## src/rtl/vga_pixel_out.sv

```systemverilog
// vga_pixel_out: final display stage.
// Generates VGA raster timing, publishes the current pixel coordinate to the
// drawing units, and expands the RGB332 pixel from the object multiplexer into
// 8-bit-per-channel DAC values. Sync and blank are delayed by PIPE_DELAY+1
// clocks so that they line up with the multiplexer's pipelined colour.
module vga_pixel_out #(
    parameter int H_ACTIVE   = 640,
    parameter int H_FP       = 16,
    parameter int H_SYNC     = 96,
    parameter int H_BP       = 48,
    parameter int V_ACTIVE   = 480,
    parameter int V_FP       = 10,
    parameter int V_SYNC     = 2,
    parameter int V_BP       = 33,
    parameter int PIPE_DELAY = 2
) (
    input  logic        clk,
    input  logic        resetN,
    input  logic [7:0]  RGBIn,
    output logic [10:0] pixelX,
    output logic [10:0] pixelY,
    output logic        startOfFrame,
    output logic [7:0]  red,
    output logic [7:0]  green,
    output logic [7:0]  blue,
    output logic        hSync,
    output logic        vSync,
    output logic        blankN
);

    localparam int H_TOTAL = H_ACTIVE + H_FP + H_SYNC + H_BP;
    localparam int V_TOTAL = V_ACTIVE + V_FP + V_SYNC + V_BP;

    localparam logic [10:0] L_H_MAX      = 11'(H_TOTAL - 1);
    localparam logic [10:0] L_V_MAX      = 11'(V_TOTAL - 1);
    localparam logic [10:0] L_H_ACT      = 11'(H_ACTIVE);
    localparam logic [10:0] L_V_ACT      = 11'(V_ACTIVE);
    localparam logic [10:0] L_HS_START   = 11'(H_ACTIVE + H_FP);
    localparam logic [10:0] L_HS_END     = 11'(H_ACTIVE + H_FP + H_SYNC - 1);
    localparam logic [10:0] L_VS_START   = 11'(V_ACTIVE + V_FP);
    localparam logic [10:0] L_VS_END     = 11'(V_ACTIVE + V_FP + V_SYNC - 1);

    // Expand a 3-bit channel to 8 bits by bit replication.
    function automatic logic [7:0] expand3(input logic [2:0] c);
        return {c, c, c[2:1]};
    endfunction

    // Expand a 2-bit channel to 8 bits by bit replication.
    function automatic logic [7:0] expand2(input logic [1:0] c);
        return {c, c, c, c};
    endfunction

    logic [10:0] r_h_count;
    logic [10:0] r_v_count;
    logic [10:0] w_h_next;
    logic [10:0] w_v_next;

    logic w_raw_active;
    logic w_raw_hsync;
    logic w_raw_vsync;

    // Delay lines; the chain vectors prepend the raw flag so index k of the
    // chain is the flag delayed by k clocks, which also works for PIPE_DELAY=0.
    logic [PIPE_DELAY:0]   r_act_pipe;
    logic [PIPE_DELAY:0]   r_hs_pipe;
    logic [PIPE_DELAY:0]   r_vs_pipe;
    logic [PIPE_DELAY+1:0] w_act_chain;
    logic [PIPE_DELAY+1:0] w_hs_chain;
    logic [PIPE_DELAY+1:0] w_vs_chain;

    logic [7:0] r_red;
    logic [7:0] r_green;
    logic [7:0] r_blue;
    logic       r_sof;

    assign w_act_chain = {r_act_pipe, w_raw_active};
    assign w_hs_chain  = {r_hs_pipe, w_raw_hsync};
    assign w_vs_chain  = {r_vs_pipe, w_raw_vsync};

    // Next raster position: horizontal wrap advances the line, and the
    // vertical count wraps only when both counters sit at their maximum.
    always_comb begin
        w_h_next = r_h_count;
        w_v_next = r_v_count;
        if (r_h_count == L_H_MAX) begin
            w_h_next = 11'd0;
            if (r_v_count == L_V_MAX) begin
                w_v_next = 11'd0;
            end else begin
                w_v_next = r_v_count + 11'd1;
            end
        end else begin
            w_h_next = r_h_count + 11'd1;
            w_v_next = r_v_count;
        end
    end

    // Raw (undelayed) visible-area and sync flags for the current coordinate.
    always_comb begin
        w_raw_active = 1'b0;
        w_raw_hsync  = 1'b1;
        w_raw_vsync  = 1'b1;
        if ((r_h_count < L_H_ACT) && (r_v_count < L_V_ACT)) begin
            w_raw_active = 1'b1;
        end else begin
            w_raw_active = 1'b0;
        end
        if ((r_h_count >= L_HS_START) && (r_h_count <= L_HS_END)) begin
            w_raw_hsync = 1'b0;
        end else begin
            w_raw_hsync = 1'b1;
        end
        if ((r_v_count >= L_VS_START) && (r_v_count <= L_VS_END)) begin
            w_raw_vsync = 1'b0;
        end else begin
            w_raw_vsync = 1'b1;
        end
    end

    // Raster counters; restart from (0,0) after reset with no frame recovery.
    always_ff @(posedge clk or negedge resetN) begin
        if (!resetN) begin
            r_h_count <= 11'd0;
            r_v_count <= 11'd0;
        end else begin
            r_h_count <= w_h_next;
            r_v_count <= w_v_next;
        end
    end

    // Sync/blank delay lines, cleared to "inactive, syncs deasserted".
    always_ff @(posedge clk or negedge resetN) begin
        if (!resetN) begin
            r_act_pipe <= {(PIPE_DELAY+1){1'b0}};
            r_hs_pipe  <= {(PIPE_DELAY+1){1'b1}};
            r_vs_pipe  <= {(PIPE_DELAY+1){1'b1}};
        end else begin
            r_act_pipe <= w_act_chain[PIPE_DELAY:0];
            r_hs_pipe  <= w_hs_chain[PIPE_DELAY:0];
            r_vs_pipe  <= w_vs_chain[PIPE_DELAY:0];
        end
    end

    // Colour register: expand RGB332, blanked by the active flag of the pixel
    // whose colour is arriving now (the stage just ahead of blankN).
    always_ff @(posedge clk or negedge resetN) begin
        if (!resetN) begin
            r_red   <= 8'd0;
            r_green <= 8'd0;
            r_blue  <= 8'd0;
        end else if (w_act_chain[PIPE_DELAY]) begin
            r_red   <= expand3(RGBIn[7:5]);
            r_green <= expand3(RGBIn[4:2]);
            r_blue  <= expand2(RGBIn[1:0]);
        end else begin
            r_red   <= 8'd0;
            r_green <= 8'd0;
            r_blue  <= 8'd0;
        end
    end

    // Start-of-frame pulse, decoded from the next position so it coincides
    // with pixelX=0, pixelY=V_ACTIVE.
    always_ff @(posedge clk or negedge resetN) begin
        if (!resetN) begin
            r_sof <= 1'b0;
        end else begin
            r_sof <= (w_h_next == 11'd0) && (w_v_next == L_V_ACT);
        end
    end

    assign pixelX       = r_h_count;
    assign pixelY       = r_v_count;
    assign startOfFrame = r_sof;
    assign red          = r_red;
    assign green        = r_green;
    assign blue         = r_blue;
    assign hSync        = w_hs_chain[PIPE_DELAY+1];
    assign vSync        = w_vs_chain[PIPE_DELAY+1];
    assign blankN       = w_act_chain[PIPE_DELAY+1];

endmodule
```

## config.mk

```make
export PLATFORM = ihp-sg13g2
export DESIGN_NAME = vga_pixel_out
export DESIGN_NICKNAME = d
export VERILOG_FILES = /design/src/rtl/vga_pixel_out.sv
export SDC_FILE = /design/constraint.sdc
export NUM_CORES = 1
export LEC_CHECK = 0
export CORE_MARGIN = 22
export CORE_UTILIZATION = 35
export CTS_CLUSTER_SIZE = 8
export DETAILED_ROUTE_END_ITERATION = 7
export DONT_BUFFER_PORTS = 1
export GPL_TIMING_DRIVEN = 0
export HOLD_SLACK_MARGIN = 0.06
export SLEW_MARGIN = 20
export SYNTH_ARGS = -nofsm -noshare
export SYNTH_HDL_FRONTEND = slang
export SYNTH_SLANG_ARGS = --single-unit
```

## constraint.sdc

```tcl
create_clock -name clk -period 2.3 [get_ports clk]
set_input_delay 0.345 -clock clk [delete_from_list [all_inputs] [get_ports clk]]
set_output_delay 0.345 -clock clk [all_outputs]
set_load 0.03 [all_outputs]
```

After elaboration in Yosys (flattened, before gate mapping)
Index checks and enable logic that the tools add are counted.

Add/subtract/negate cells: 2. Magnitude comparators: 6. Equality and inequality tests: 3. Mux-type cells: 9. Reductions and logical operators: 5.

Operator list (number): $mux W11 (3); $mux W8 (3); $add A11 B1 Y11 const B (2); $eq A11 B10 Y1 const B (2); $eq A11 B9 Y1 const B (1); $ge A11 B10 Y1 const B (1); $ge A11 B9 Y1 const B (1); $le A11 B10 Y1 const B (1); $le A11 B9 Y1 const B (1); $logic_not A11 Y1 (1); $lt A11 B10 Y1 const B (1); $lt A11 B9 Y1 const B (1); $logic_and A1 B1 Y1 (4); $mux W1 (3).

Register bits after elaboration: 56. Bits of input ports: 10. Output and inout bits: 50. Word-level logic and storage cells: 34.

Longest topological paths before layout
Gate-level depths: netlist of the first run.

Word-level depth: 5. Gate-level depth with buffers: 7. Mapped depth without buffers: 5.

Worst setup path before layout of the first run
No wires, ideal clock.

Path type: register to register. Start point: reg r_h_count[5], in the netlist pixelX[5]. End point: reg r_sof, in the netlist startOfFrame. Setup time: 0.139 ns. Arrival time: 1.175 ns. Data required time: 2.161 ns. Path slack: 0.986 ns. Cell stages (with the launch flop): 8. Buffers on the path: 2. Period minus slack after synthesis: 1.314 ns. Cell sequence: dfrbpq_1 nor4_2 and4_1 buf_8 and2_1 buf_8 mux2_1 nor4_1.

Word-level cells in the longest chain between the ends: 4. Elaborated cells on any way between the ends: 7. Classes of those cells: add/sub: 1; eq/ne: 2; mux: 2; reduce/logical: 2.

RTL lines: start, declared (RTL line 53) `logic [10:0] r_h_count;`; start signal, assigned (RTL line 126) `r_h_count <= w_h_next;`; $add A11 B1 Y11 / $eq A11 B10 Y1 (equally long branches) (RTL line 93, 85); $mux W11 (RTL line 85) `if (r_h_count == L_H_MAX) begin`; $logic_not A11 Y1 / $eq A11 B9 Y1 (equally long branches) (RTL line 168) `r_sof <= (w_h_next == 11'd0) && (w_v_next == L_V_ACT);`; $logic_and A1 B1 Y1 * (RTL line 168); end signal, assigned (RTL line 168); end, declared (RTL line 74) `logic r_sof;`.

Mark *: on every way between the ends. The rest lies on a longest branch, timed or not.

Worst setup path in the final report of the first run
Same ends and word-level chain as after synthesis.

==> results summary, run 1 <==
The flow ran to the end, and the final reports show no timing, DRC or antenna violations. The clock-pin slew on the worst setup and hold paths came out at 0.04 ns. In this run the power density over the cells is 361.3 nW/um2. The number of placed I/O pins came out at 60. The total number of H-tree levels is 3. Walking the worst path, the cells encountered are buf_1 > nor4_2 > and4_1 > buf_8 > and2_1 > buf_8 > mux2_1 > nor4_1. The post-CTS setup buffer count is 0. The endpoint arrival time on the critical path came out at 1.61 ns.

Clock skew on the completed layout was measured at 0.005186 ns. The clock net in this run drives a total of 40 sinks. Setup violations remaining at the end of the flow were counted as 0. The highest net fanout along the worst path is 8. Counting distinct cell types in the post-synthesis netlist gives 27. Timing analysis after detailed placement gives a worst setup slack of 0.7885 ns.

The final-stage net count came out at 202. Counting tap cells, the placed design contains a total of 181 instances. The wire length per cell after detailed routing is 30.49 um.

The worst hold margin came out at 0.1956 ns. The number of violations reported at the end of detailed-routing iteration 0 came out at 28. The first detailed-routing pass took 3 iterations. The area of the die came out at 19940 um2. The data required time at the worst endpoint came out at 2.39 ns.

The global router's overall resource usage is 4.117%. The sum of negative setup slack is 0 ns. The number of max-capacitance violations reported came out at 0. Setup repair after global routing left no endpoint under its margin. The maximum single-stage delay on the critical path is 0.23 ns. Of the cells placed in the final design, the portion with a size suffix greater than 1 is 6.842%. The area inside the core boundary came out at 9163 um2. The leakage power figure came out at 0.3705 uW. The count of standard-cell rows came out at 25.

Summed over its instances, the top area cell type makes up 59.24% of the synthesized netlist area. The number of buffers added on ports came out at 0. The critical path in this run is classified as flip-flop to flip-flop.

Hold repair after CTS inserted 0 buffers. The root buffer cell is buf_4. Yosys instantiated no cell more often than dfrbpq_1. The post-cts sizing count is 0. The number of nets handed over by synthesis was 187.

Synthesis produced a netlist whose cell count is 177. The number of max-fanout violations in the final report came out at 0. The count of fill cells added during filler insertion is 572. The register bit count reported by yosys came out at 40. By count the netlist is led by 40 x dfrbpq_1, 17 x buf_1, 13 x nand2_1, 13 x xnor2_1, 11 x and2_1. For this configuration, the core starts out at a cell density of 36.10%.

The largest net degree at the start of global routing came out at 41. In this run the tightest slew margin relative to its limit is 88.49%. The initial antenna violation count came out at 0. After detailed routing, the total wire length is 5794 um. The worst-case IR drop observed on VDD is 1.984 mV. The net switching fraction of the power is 14.05%. The fraction of power consumed by sequential logic is 74.8%. The largest individual stage delay along the critical path comes from the cell nor4_2. The via count is 1207. The detailed placement HPWL is 4393 um. The width of the die came out at 141.2 um. The per-cell via count in the routed design came out at 6.353. The switching power of the nets came out at 176.0 uW. Once layout is complete, the cells apart from fillers number 190. The capturing element type of the critical path is a flip-flop. After layout, the minimum clock period comes to 1.520 ns. In this run the worst hold path is classified as flip-flop to flip-flop. The cell-internal power came out at 1077 uW.

The via count of the first global-routing pass is 1188. The routability congestion estimate came out at 0.5683. The element type at the critical path start is a flip-flop. Sorting the synthesized cells by area gives the leading types as dfrbpq_1 59%, xnor2_1 5.7%, buf_1 3.7%. The number of antenna cells inserted came out at 0. The sequential share of the synthesized area came out at 59.24%. Relative to the synthesized area, the layout overhead comes to 4.827%.

The part of the total power dissipated in combinational logic came out at 1.9%. The fmax is 0.6577 GHz. The critical path's most frequent cell is buf_8. The die is 141.2 um tall. The number of buffers on the longest clock path is 2. The biggest area consumer among synthesized cells is dfrbpq_1. The tap cell count came out at 0. The number of max-slew violations in the final report is 0.

A synthesized cell averages 18.69 um2. The clock network is responsible for 23.3% of the overall power. The final critical-path share of the clock period is 66.11%. For the worst-skew pair, the clock arrives at the later sink with an insertion delay of 0.23 ns. The count of final hold-check violations is 0. The first-pass GRT wire length came out at 8560 um. The dominant register cell in the synthesized netlist is dfrbpq_1. In this run the remaining antenna-violating nets after routing total 0.

The number of design rule violations left after detail routing came out at 0. TritonCTS built the clock tree. The number of clock buffers added by TritonCTS is 9. Setup slack closes at 0.7795 ns. The remaining global-route overflow is 0. The warning count from the yosys run came out at 1.

The cell area after synthesis is 3308 um2. At the pin with the least slew margin, the transition time is 0.2887 ns.
[area by class of cell]
cell class	instances	area, um2	area share, %
multi-input combinational	108	1119	32.29
inverter	9	48.99	1.413
clock buffer	9	130.6	3.768
buffer	20	179.6	5.181
timing repair buffer	4	29.03	0.8373
sequential	40	1960	56.51
[sequential cells by signal, indices dropped and copies added (netlist names), 2 cells and up]
register,cells
r_hs_pipe,3
blue,2
green,3
red,3
r_act_pipe,3
pixelY,11
r_vs_pipe,3
pixelX,11
[power groups by stage]
stage | sequential, uW | clock (uW) | combinational [uW]
2_1_floorplan | 946 | 0 | 21.8
3_3_place_gp | 947 | 0 | 24.1
3_5_place_dp | 947 | 0 | 24.3
4_1_cts | 937 | 302 | 24.3
5_1_grt | 936 | 328 | 25.3
6_report | 937 | 292 | 24.0
[stage by stage]
step | util, % | cell area (um2) | power, uW
2_1_floorplan | - | 3308 | 967.9
6_report | 37.84 | 3467 | 1253
3_3_place_gp | 36.10 | 3308 | 971.2
5_1_grt | 37.84 | 3467 | 1289
3_5_place_dp | 36.42 | 3337 | 971.8
4_1_cts | 37.84 | 3467 | 1263
[per-layer routing]
metal   GRT usage [%]  wire length [um]  vias to the layer above
Metal5              0                 0                        -
Metal4              0                21                        0
Metal3          7.386              3024                        6
Metal2          9.283              2748                      552
Metal1              -                 -                      649
[cell families (layout without fill, tap and decap cells)]
group	after synthesis	after routing	share of synthesized area [%]
simple gates	75	75	21.56
flops	40	40	59.24
buf+inv	29	42	6.912
compound gates	16	16	4.715
xor+xnor	16	16	7.022
mux	1	1	0.5486
[path summary, 6_finish.rpt]
path	from	endpoint	cells after the start	slack, ns
setup / recovery	pixelX[5]	startOfFrame	8	0.78
hold / removal	r_hs_pipe[0]	r_hs_pipe[1]	0	0.20
setup reg to reg	pixelX[5]	startOfFrame	8	0.78
hold reg to reg	r_hs_pipe[0]	r_hs_pipe[1]	0	0.20
max in group asynchronous	resetN	pixelX[0]	0	2.06
min in group asynchronous	resetN	pixelX[10]	0	0.21
[layout by cell type, fill, tap and decap left out, types with 2 or more instances in the layout]
master    Yosys  final
and4_1        6      6
nor4_1        2      2
nand2b_1      2      2
a21oi_1       2      2
or2_1         2      2
a21o_1        2      2
xor2_1        3      3
and2_1       11     11
nand2_1      13     13
nand4_1       8      8
dfrbpq_1     40     40
buf_8         2      2
xnor2_1      13     13
buf_4         0      9
inv_1         9      9
nor2_1       10     10
o21ai_1      10     10
nand3_1       9      9
nor3_1        4      4
nor2b_1       4      4
a22oi_1       2      2
buf_1        17     21
[critical path, delay by kind of cell, from the launching register on]
family	cells	cell delay, ns
buf+inv	3	0.38
flops	1	0.19
mux	1	0.16
simple gates	4	0.65
Note: power is estimated with default switching activity, not from simulation.
==> inputs of run 2 (changes only) <==
==> constraint.sdc (replaced) <==
create_clock -name clk -period 1.5 [get_ports clk]
set_input_delay 0.225 -clock clk [delete_from_list [all_inputs] [get_ports clk]]
set_output_delay 0.225 -clock clk [all_outputs]
set_load 0.03 [all_outputs]
==> results summary, run 2 (synthesis results as in run 1) <==
The width of the die came out at 141.2 um (unchanged). The total number of H-tree levels came to 3 (unchanged). The actual slew at the worst max-slew pin is 0.2809 ns (-0.007790 ns). The final critical path time including I/O delays and setup is 1.394 ns (-0.1269 ns). The library cell used most frequently in the layout, excluding fill and tap cells, is dfrbpq_1. The count of cells along the worst register-to-register path is 7 (-1). The starting utilization of the core area is 36.10% (unchanged).

The data required time at the worst endpoint was 1.59 ns (-0.80 ns). The vertical die dimension is 141.2 um (unchanged). The Metal3 track demand over resource in global routing came to 7.386% (unchanged). The register cell area after layout is 1972 um2 (+0.65%). The total length of routed wires came out at 6053 um (+4.5%). The per-cell via count in the routed design is 6.278 (-1.2%). The power per cell area is 536.2 nW/um2 (+48%). The wire length per cell after detailed routing is 30.57 um (+0.25%). The clock latency of the later-clocked register in the worst-skew pair came out at 0.23 ns (about the same).

The largest net degree at the start of global routing is 41 (unchanged). The worst reg2reg path endpoint is startOfFrame. The flow ran to the end, and the final reports show no timing, DRC or antenna violations. The count of final hold-check violations is 0 (unchanged). The first-pass GRT wire length is 8560 um (unchanged). The number of buffers added on ports is 0 (unchanged).

The detailed placement HPWL came out at 4393 um (unchanged). The post-route clock skew came out at 0.005094 ns (-0.00009244 ns). The tightest min-delay check is of the input pin to flip-flop type. The number of max-slew violations in the final report was 0 (unchanged).

The capturing element type of the critical path is a flip-flop. The number of design rule violations left after detail routing came out at 0 (unchanged). The switching power of the nets is 274.7 uW (+56%). The signed area change from the synthesized netlist to the final layout is 9.161%. The global routing stage identified its most utilized layer as Metal2. The routing usage on Metal2 came out at 9.283% (unchanged). The final count of negative-setup-slack endpoints is 0 (unchanged). The global router's overall resource usage is 4.117% (unchanged). The final standard cell area without fillers is 3611 um2 (+4.1%). The worst reg-to-reg setup slack is 0.11 ns (-0.67 ns). The endpoint arrival time on the critical path came to 1.48 ns (-0.13 ns). The area taken by multi-input logic gates came out at 1123 um2 (+0.32%). The number of violations reported at the end of detailed-routing iteration 0 came out at 40 (+43%). The clock-pin slew on the worst setup and hold paths came to 0.04 ns (about the same). The number of max-capacitance violations reported is 0 (unchanged). The worst-case vdd ir drop is 2.703 mV (+36%). The tap cell count is 0 (unchanged). The routability congestion estimate came to 0.5683 (unchanged). The final-stage net count came out at 210 (+4.0%). The remaining global-route overflow came out at 0 (unchanged). The number of buffers on the longest clock path came out at 2 (unchanged). In this run the worst setup path terminates at startOfFrame. The worst setup slack after layout was 0.1064 ns (-0.6731 ns).

The fraction of power consumed by sequential logic is 74.3% (-0.5 points). The initial antenna violation count came out at 0 (unchanged). In this run the clock root is driven by a buf_4.

The highest net fanout along the worst path was 7 (-1). The area inside the core boundary is 9163 um2 (unchanged). The launching element of the worst setup path is pixelX[9]. The power share of the clock group came out at 23.2% (about the same). The via count is 1243 (+3.0%).

The total clock buffers created by CTS came out at 9 (unchanged). The number of cells in the finished layout apart from fillers was 198 (+4.2%). The Metal4 track demand over resource in global routing came out at 0% (unchanged).

The share of final-layout standard cells stronger than drive strength 1 came to 11.62% (+4.8 points). The element type at the critical path start is a flip-flop. The count of standard-cell rows came out at 25 (unchanged). The part of the total power dissipated in combinational logic is 2.4% (+0.5 points).

The leakage power figure is 0.3667 uW (-1.0%). The critical path in this run is classified as flip-flop to flip-flop. The TritonCTS clock tree is done. The number of placed I/O pins came to 60 (unchanged). The area of the die was 19940 um2 (unchanged). The number of antenna cells inserted was 0 (unchanged). The worst-case setup slack after placement is -0.01154 ns (-0.8000 ns). The number of max-fanout violations in the final report came out at 0 (unchanged). The net switching fraction of the power came out at 14.19% (+0.14 points). The first-pass iteration count of the detailed router is 4 (+1). The count of fill cells added during filler insertion came out at 557 (-2.6%). The worst slew slack as a fraction of its limit is 88.80% (+0.31 points). The number of placed instances, taps included was 181 (unchanged). The fmax was 0.7176 GHz (+9.1%). The worst hold margin is 0.08293 ns (-0.1127 ns). The clock sink count came to 40 (unchanged). The final critical-path share of the clock period came out at 92.90% (+27 points). The startpoint identified for the worst register-to-register timing path is pixelX[9]. The sum of negative setup slack came out at 0 ns (unchanged). The antenna violation net count after detailed routing is 0 (unchanged). In the layout the commonest cells are 33 x dfrbpq_1, 21 x buf_1, 13 x nand2_1, 13 x xnor2_1. The cell-internal power was 1661 uW (+54%). The cell area after placement is 3337 um2 (unchanged). The via count of the first global-routing pass is 1188 (unchanged).
run 2: cell count changes in the layout (fill, tap and decap cells not counted), sizes merged:
cell	change
buf	+2
dlygate4sd3	+6
run 2: worst min path at each step:
| stage | startpoint | end | slack, ns | depth (start not counted) |
|---|---|---|---|---|
| 3_5_place_dp | r_hs_pipe[0] | r_hs_pipe[1] | 0.18 | 0 |
| 3_3_place_gp | r_act_pipe[0] | r_act_pipe[1] | 0.18 | 0 |
| 2_1_floorplan | r_act_pipe[0] | r_act_pipe[1] | 0.18 | 0 |
| 5_1_grt | RGBIn[2] | green[5] | 0.07 | 1 |
| 4_1_cts | RGBIn[7] | red[4] | 0.07 | 1 |
| 6_report | RGBIn[1] | blue[5] | 0.08 | 1 |
run 2: power by group through the flow:
stage                     logic, uW  clock network (uW)  registers, uW
after floorplan                33.4                   0           1450
after global placement         37.0                   0           1450
after detailed placement       37.3                   0           1450
after CTS                      37.3                 463           1440
after global routing           49.7                 502           1440
final                          47.2                 450           1440
run 2: layout make-up:
class / instances / share of cell area (%)
multi-input cells: 108 / 31.11
clock buffers: 9 / 3.618
flip-flops and latches: 40 / 54.62
repair buffers: 12 / 4.322
plain buffers: 20 / 4.975
inverters: 9 / 1.357
run 2: metrics by stage:
step,total power (uW),utilization [%]
CTS,1937,37.86
detailed placement,1490,36.42
finish,1936,39.41
global placement,1489,36.10
global route,1990,39.41
floorplan,1484,-
run 2: worst max-delay path, cell delays in order, from the launching register on:
cell and delay [ns]:
dfrbpq_1 0.35, and2_1 0.19, and4_1 0.19, buf_8 0.09, and2_1 0.10, buf_8 0.08
mux2_1 0.16, nor4_1 0.10
run 2: timing repair:
item | in CTS | in global routing
hold endpoints to repair | 0 | 6
pin swaps | 0 | 3
setup endpoints to repair | 1 | 2
hold buffers | 0 | 6
setup buffers | 0 | 2
resized for setup | 1 | 9
run 2: per-layer routing:
metal,vias to the layer above,wire length (um)
Metal5,-,0
Metal4,0,10
Metal3,6,3063
Metal2,573,2980
Metal1,664,-
==> inputs of run 3 (changes only) <==
--- a/config.mk
+++ b/config.mk
@@ -11,7 +11,6 @@
 export DETAILED_ROUTE_END_ITERATION = 7
 export DONT_BUFFER_PORTS = 1
 export GPL_TIMING_DRIVEN = 0
-export HOLD_SLACK_MARGIN = 0.06
 export SLEW_MARGIN = 20
 export SYNTH_ARGS = -nofsm -noshare
 export SYNTH_HDL_FRONTEND = slang
==> constraint.sdc (replaced) <==
create_clock -name clk -period 1.58 [get_ports clk]
set_input_delay 0.237 -clock clk [delete_from_list [all_inputs] [get_ports clk]]
set_output_delay 0.237 -clock clk [all_outputs]
set_load 0.03 [all_outputs]
==> results summary, run 3 (synthesis results as in run 1) <==
The first-pass iteration count of the detailed router came out at 4 (unchanged). The final-stage net count is 202 (-3.8%). The worst-case vdd ir drop is 2.888 mV (+6.8%). The tap cell count is 0 (unchanged). The number of violations reported at the end of detailed-routing iteration 0 is 34 (-15%).

The signed area change from the synthesized netlist to the final layout is 4.992%. The final critical-path share of the clock period is 91.45% (-1.5 points). The starting utilization of the core area is 36.10% (unchanged). Traced cell by cell, the critical path runs through buf_2 > nor4_2 > and4_1 > buf_8 > and2_1 > buf_8 > mux2_1 > nor4_1. The data required time at the worst endpoint was 1.67 ns (+0.08 ns).

Setup repair after global routing left no endpoint under its margin. STA classifies the critical path startpoint as a flip-flop. The TritonCTS clock tree is done. The routability congestion estimate came out at 0.5683 (unchanged). The leakage power figure was 0.3702 uW (+0.96%). The power per cell area is 525.6 nW/um2 (-2.0%). The wire length per cell after detailed routing came out at 30.47 um (-0.32%). The number of max-slew violations in the final report came to 0 (unchanged). The cell with the biggest individual delay on the critical path is and4_1. The largest net degree at the start of global routing is 41 (unchanged).

The clock sink count came out at 40 (unchanged). The actual slew at the worst max-slew pin came out at 0.2915 ns (+0.01055 ns). The number of antenna cells inserted came out at 0 (unchanged). The fmax came out at 0.6921 GHz (-3.6%). The total number of H-tree levels is 3 (unchanged). The number of placed instances, taps included is 181 (unchanged). The count of fill cells added during filler insertion came out at 573 (+2.9%). The vertical die dimension came out at 141.2 um (unchanged). The via count is 1213 (-2.4%). The per-cell via count in the routed design is 6.384 (+1.7%). The tree is rooted in a buf_4. The highest net fanout along the worst path is 8 (+1). The width of the die is 141.2 um (unchanged). The remaining global-route overflow is 0 (unchanged).

The critical path class is flip-flop to flip-flop. The area of the die is 19940 um2 (unchanged). The via count of the first global-routing pass is 1188 (unchanged). The run finished with clean final reports.

The post-CTS setup buffer count is 0 (unchanged). The worst reg-to-reg setup slack is 0.14 ns (+0.03 ns). The sum of negative setup slack is 0 ns (unchanged). The count of final hold-check violations was 0 (unchanged).

The capturing element type of the critical path is a flip-flop. The antenna violation net count after detailed routing is 0 (unchanged). The path class of the lowest-slack min-delay path is input pin to flip-flop. The most common cell after layout, fill and taps aside is dfrbpq_1. The register cell area after layout came out at 1960 um2 (-0.64%).

The startpoint of the most critical hold path is RGBIn[7]. The total length of routed wires is 5790 um (-4.3%). The number of stages on the worst hold path is 1 (unchanged). The number of design rule violations left after detail routing came out at 0 (unchanged).

The startpoint of the lowest-slack register-to-register path is pixelX[5]. The endpoint arrival time on the critical path was 1.54 ns (+0.06 ns). The post-route total power was 1825 uW (-5.7%). The library cells used most frequently in the layout, excluding fill and tap cells, are 40 x dfrbpq_1, 20 x buf_1, 13 x nand2_1, 13 x xnor2_1, 11 x and2_1.

The share of final-layout standard cells stronger than drive strength 1 is 7.895% (-3.7 points). The final critical path time including I/O delays and setup came out at 1.445 ns (+0.05132 ns). The most numerous cell type found on the critical path is buf_8. The post-route clock skew is 0.004759 ns (-0.0003348 ns).

The detailed placement HPWL came out at 4393 um (unchanged). The worst slew slack as a fraction of its limit came to 88.38% (-0.42 points). The area inside the core boundary came out at 9163 um2 (unchanged). The initial antenna violation count came out at 0 (unchanged).

The number of placed I/O pins came out at 60 (unchanged). The final count of negative-setup-slack endpoints is 0 (unchanged). The number of buffers on the longest clock path is 2 (unchanged).

The count of standard-cell rows is 25 (unchanged). The number of buffers added on ports came out at 0 (unchanged). For hold timing, the worst endpoint is red[4]. The number of max-capacitance violations reported is 0 (unchanged).

The worst register-to-register path ends at startOfFrame. The first-pass GRT wire length is 8560 um (unchanged). The count of cells along the worst register-to-register path came out at 8 (+1).

The number of cells in the finished layout apart from fillers came out at 190 (-4.0%). The number of max-fanout violations in the final report came out at 0 (unchanged). The clock-pin slew on the worst setup and hold paths came out at 0.04 ns (about the same). The area taken by multi-input logic gates came out at 1123 um2 (unchanged). The global router's overall resource usage came out at 4.117% (unchanged). The maximum single-stage delay on the critical path is 0.22 ns (-0.13 ns). The total clock buffers created by CTS came out at 9 (unchanged). The clock latency of the later-clocked register in the worst-skew pair came out at 0.23 ns (about the same).
## run 3: layout make-up
class                      count  area share (%)
buffer                        20           5.172
timing repair buffer           4          0.8882
multi-input combinational    108           32.34
clock buffer                   9           3.762
inverter                       9           1.411
sequential                    40           56.43
## run 3: through the flow
step | util [%] | hold WS (ns) | setup WS, ns | area [um2]
after floorplan | - | 0.1836 | 0.2661 | 3308
final | 37.90 | 0.09126 | 0.1351 | 3473
after global placement | 36.10 | 0.1839 | 0.1238 | 3308
after global routing | 37.90 | 0.06723 | 0.003874 | 3473
after CTS | 37.84 | 0.08584 | 0.04791 | 3467
after detailed placement | 36.42 | 0.1842 | 0.06846 | 3337
## run 3: metal layers
layer | global-route usage, % | wire, um | up-vias
Metal3 | 7.386 | 3027 | 10
Metal5 | 0 | 0 | -
Metal1 | - | - | 651
Metal2 | 9.283 | 2732 | 552
Metal4 | 0 | 30 | 0
## run 3: what timing repair did
item / CTS / global route
setup endpoints to repair: 0 / 3
gates resized for setup: 0 / 2
hold buffers: 0 / 0
## run 3: worst max-delay path, delay by kind of cell, from the launching register on
| family | cells | cell delay (ns) |
|---|---|---|
| buffers and inverters | 3 | 0.32 |
| flip-flops | 1 | 0.19 |
| multiplexers | 1 | 0.16 |
| AND/OR/NAND/NOR | 4 | 0.63 |
## run 3: worst max path at each step
stage | from | end | slack [ns] | cells after the start
2_1_floorplan | pixelX[5] | startOfFrame | 0.27 | 7
3_3_place_gp | pixelX[0] | startOfFrame | 0.12 | 5
3_5_place_dp | pixelX[5] | startOfFrame | 0.07 | 8
4_1_cts | pixelX[5] | startOfFrame | 0.05 | 8
5_1_grt | pixelY[2] | startOfFrame | 0.004 | 6
6_report | pixelX[5] | startOfFrame | 0.14 | 8
## run 3: power breakdown
part	total, uW	switching (uW)	internal, uW
clock	427	218	208
sequential	1360	14.5	1350
combinational	34.9	25.6	9.32
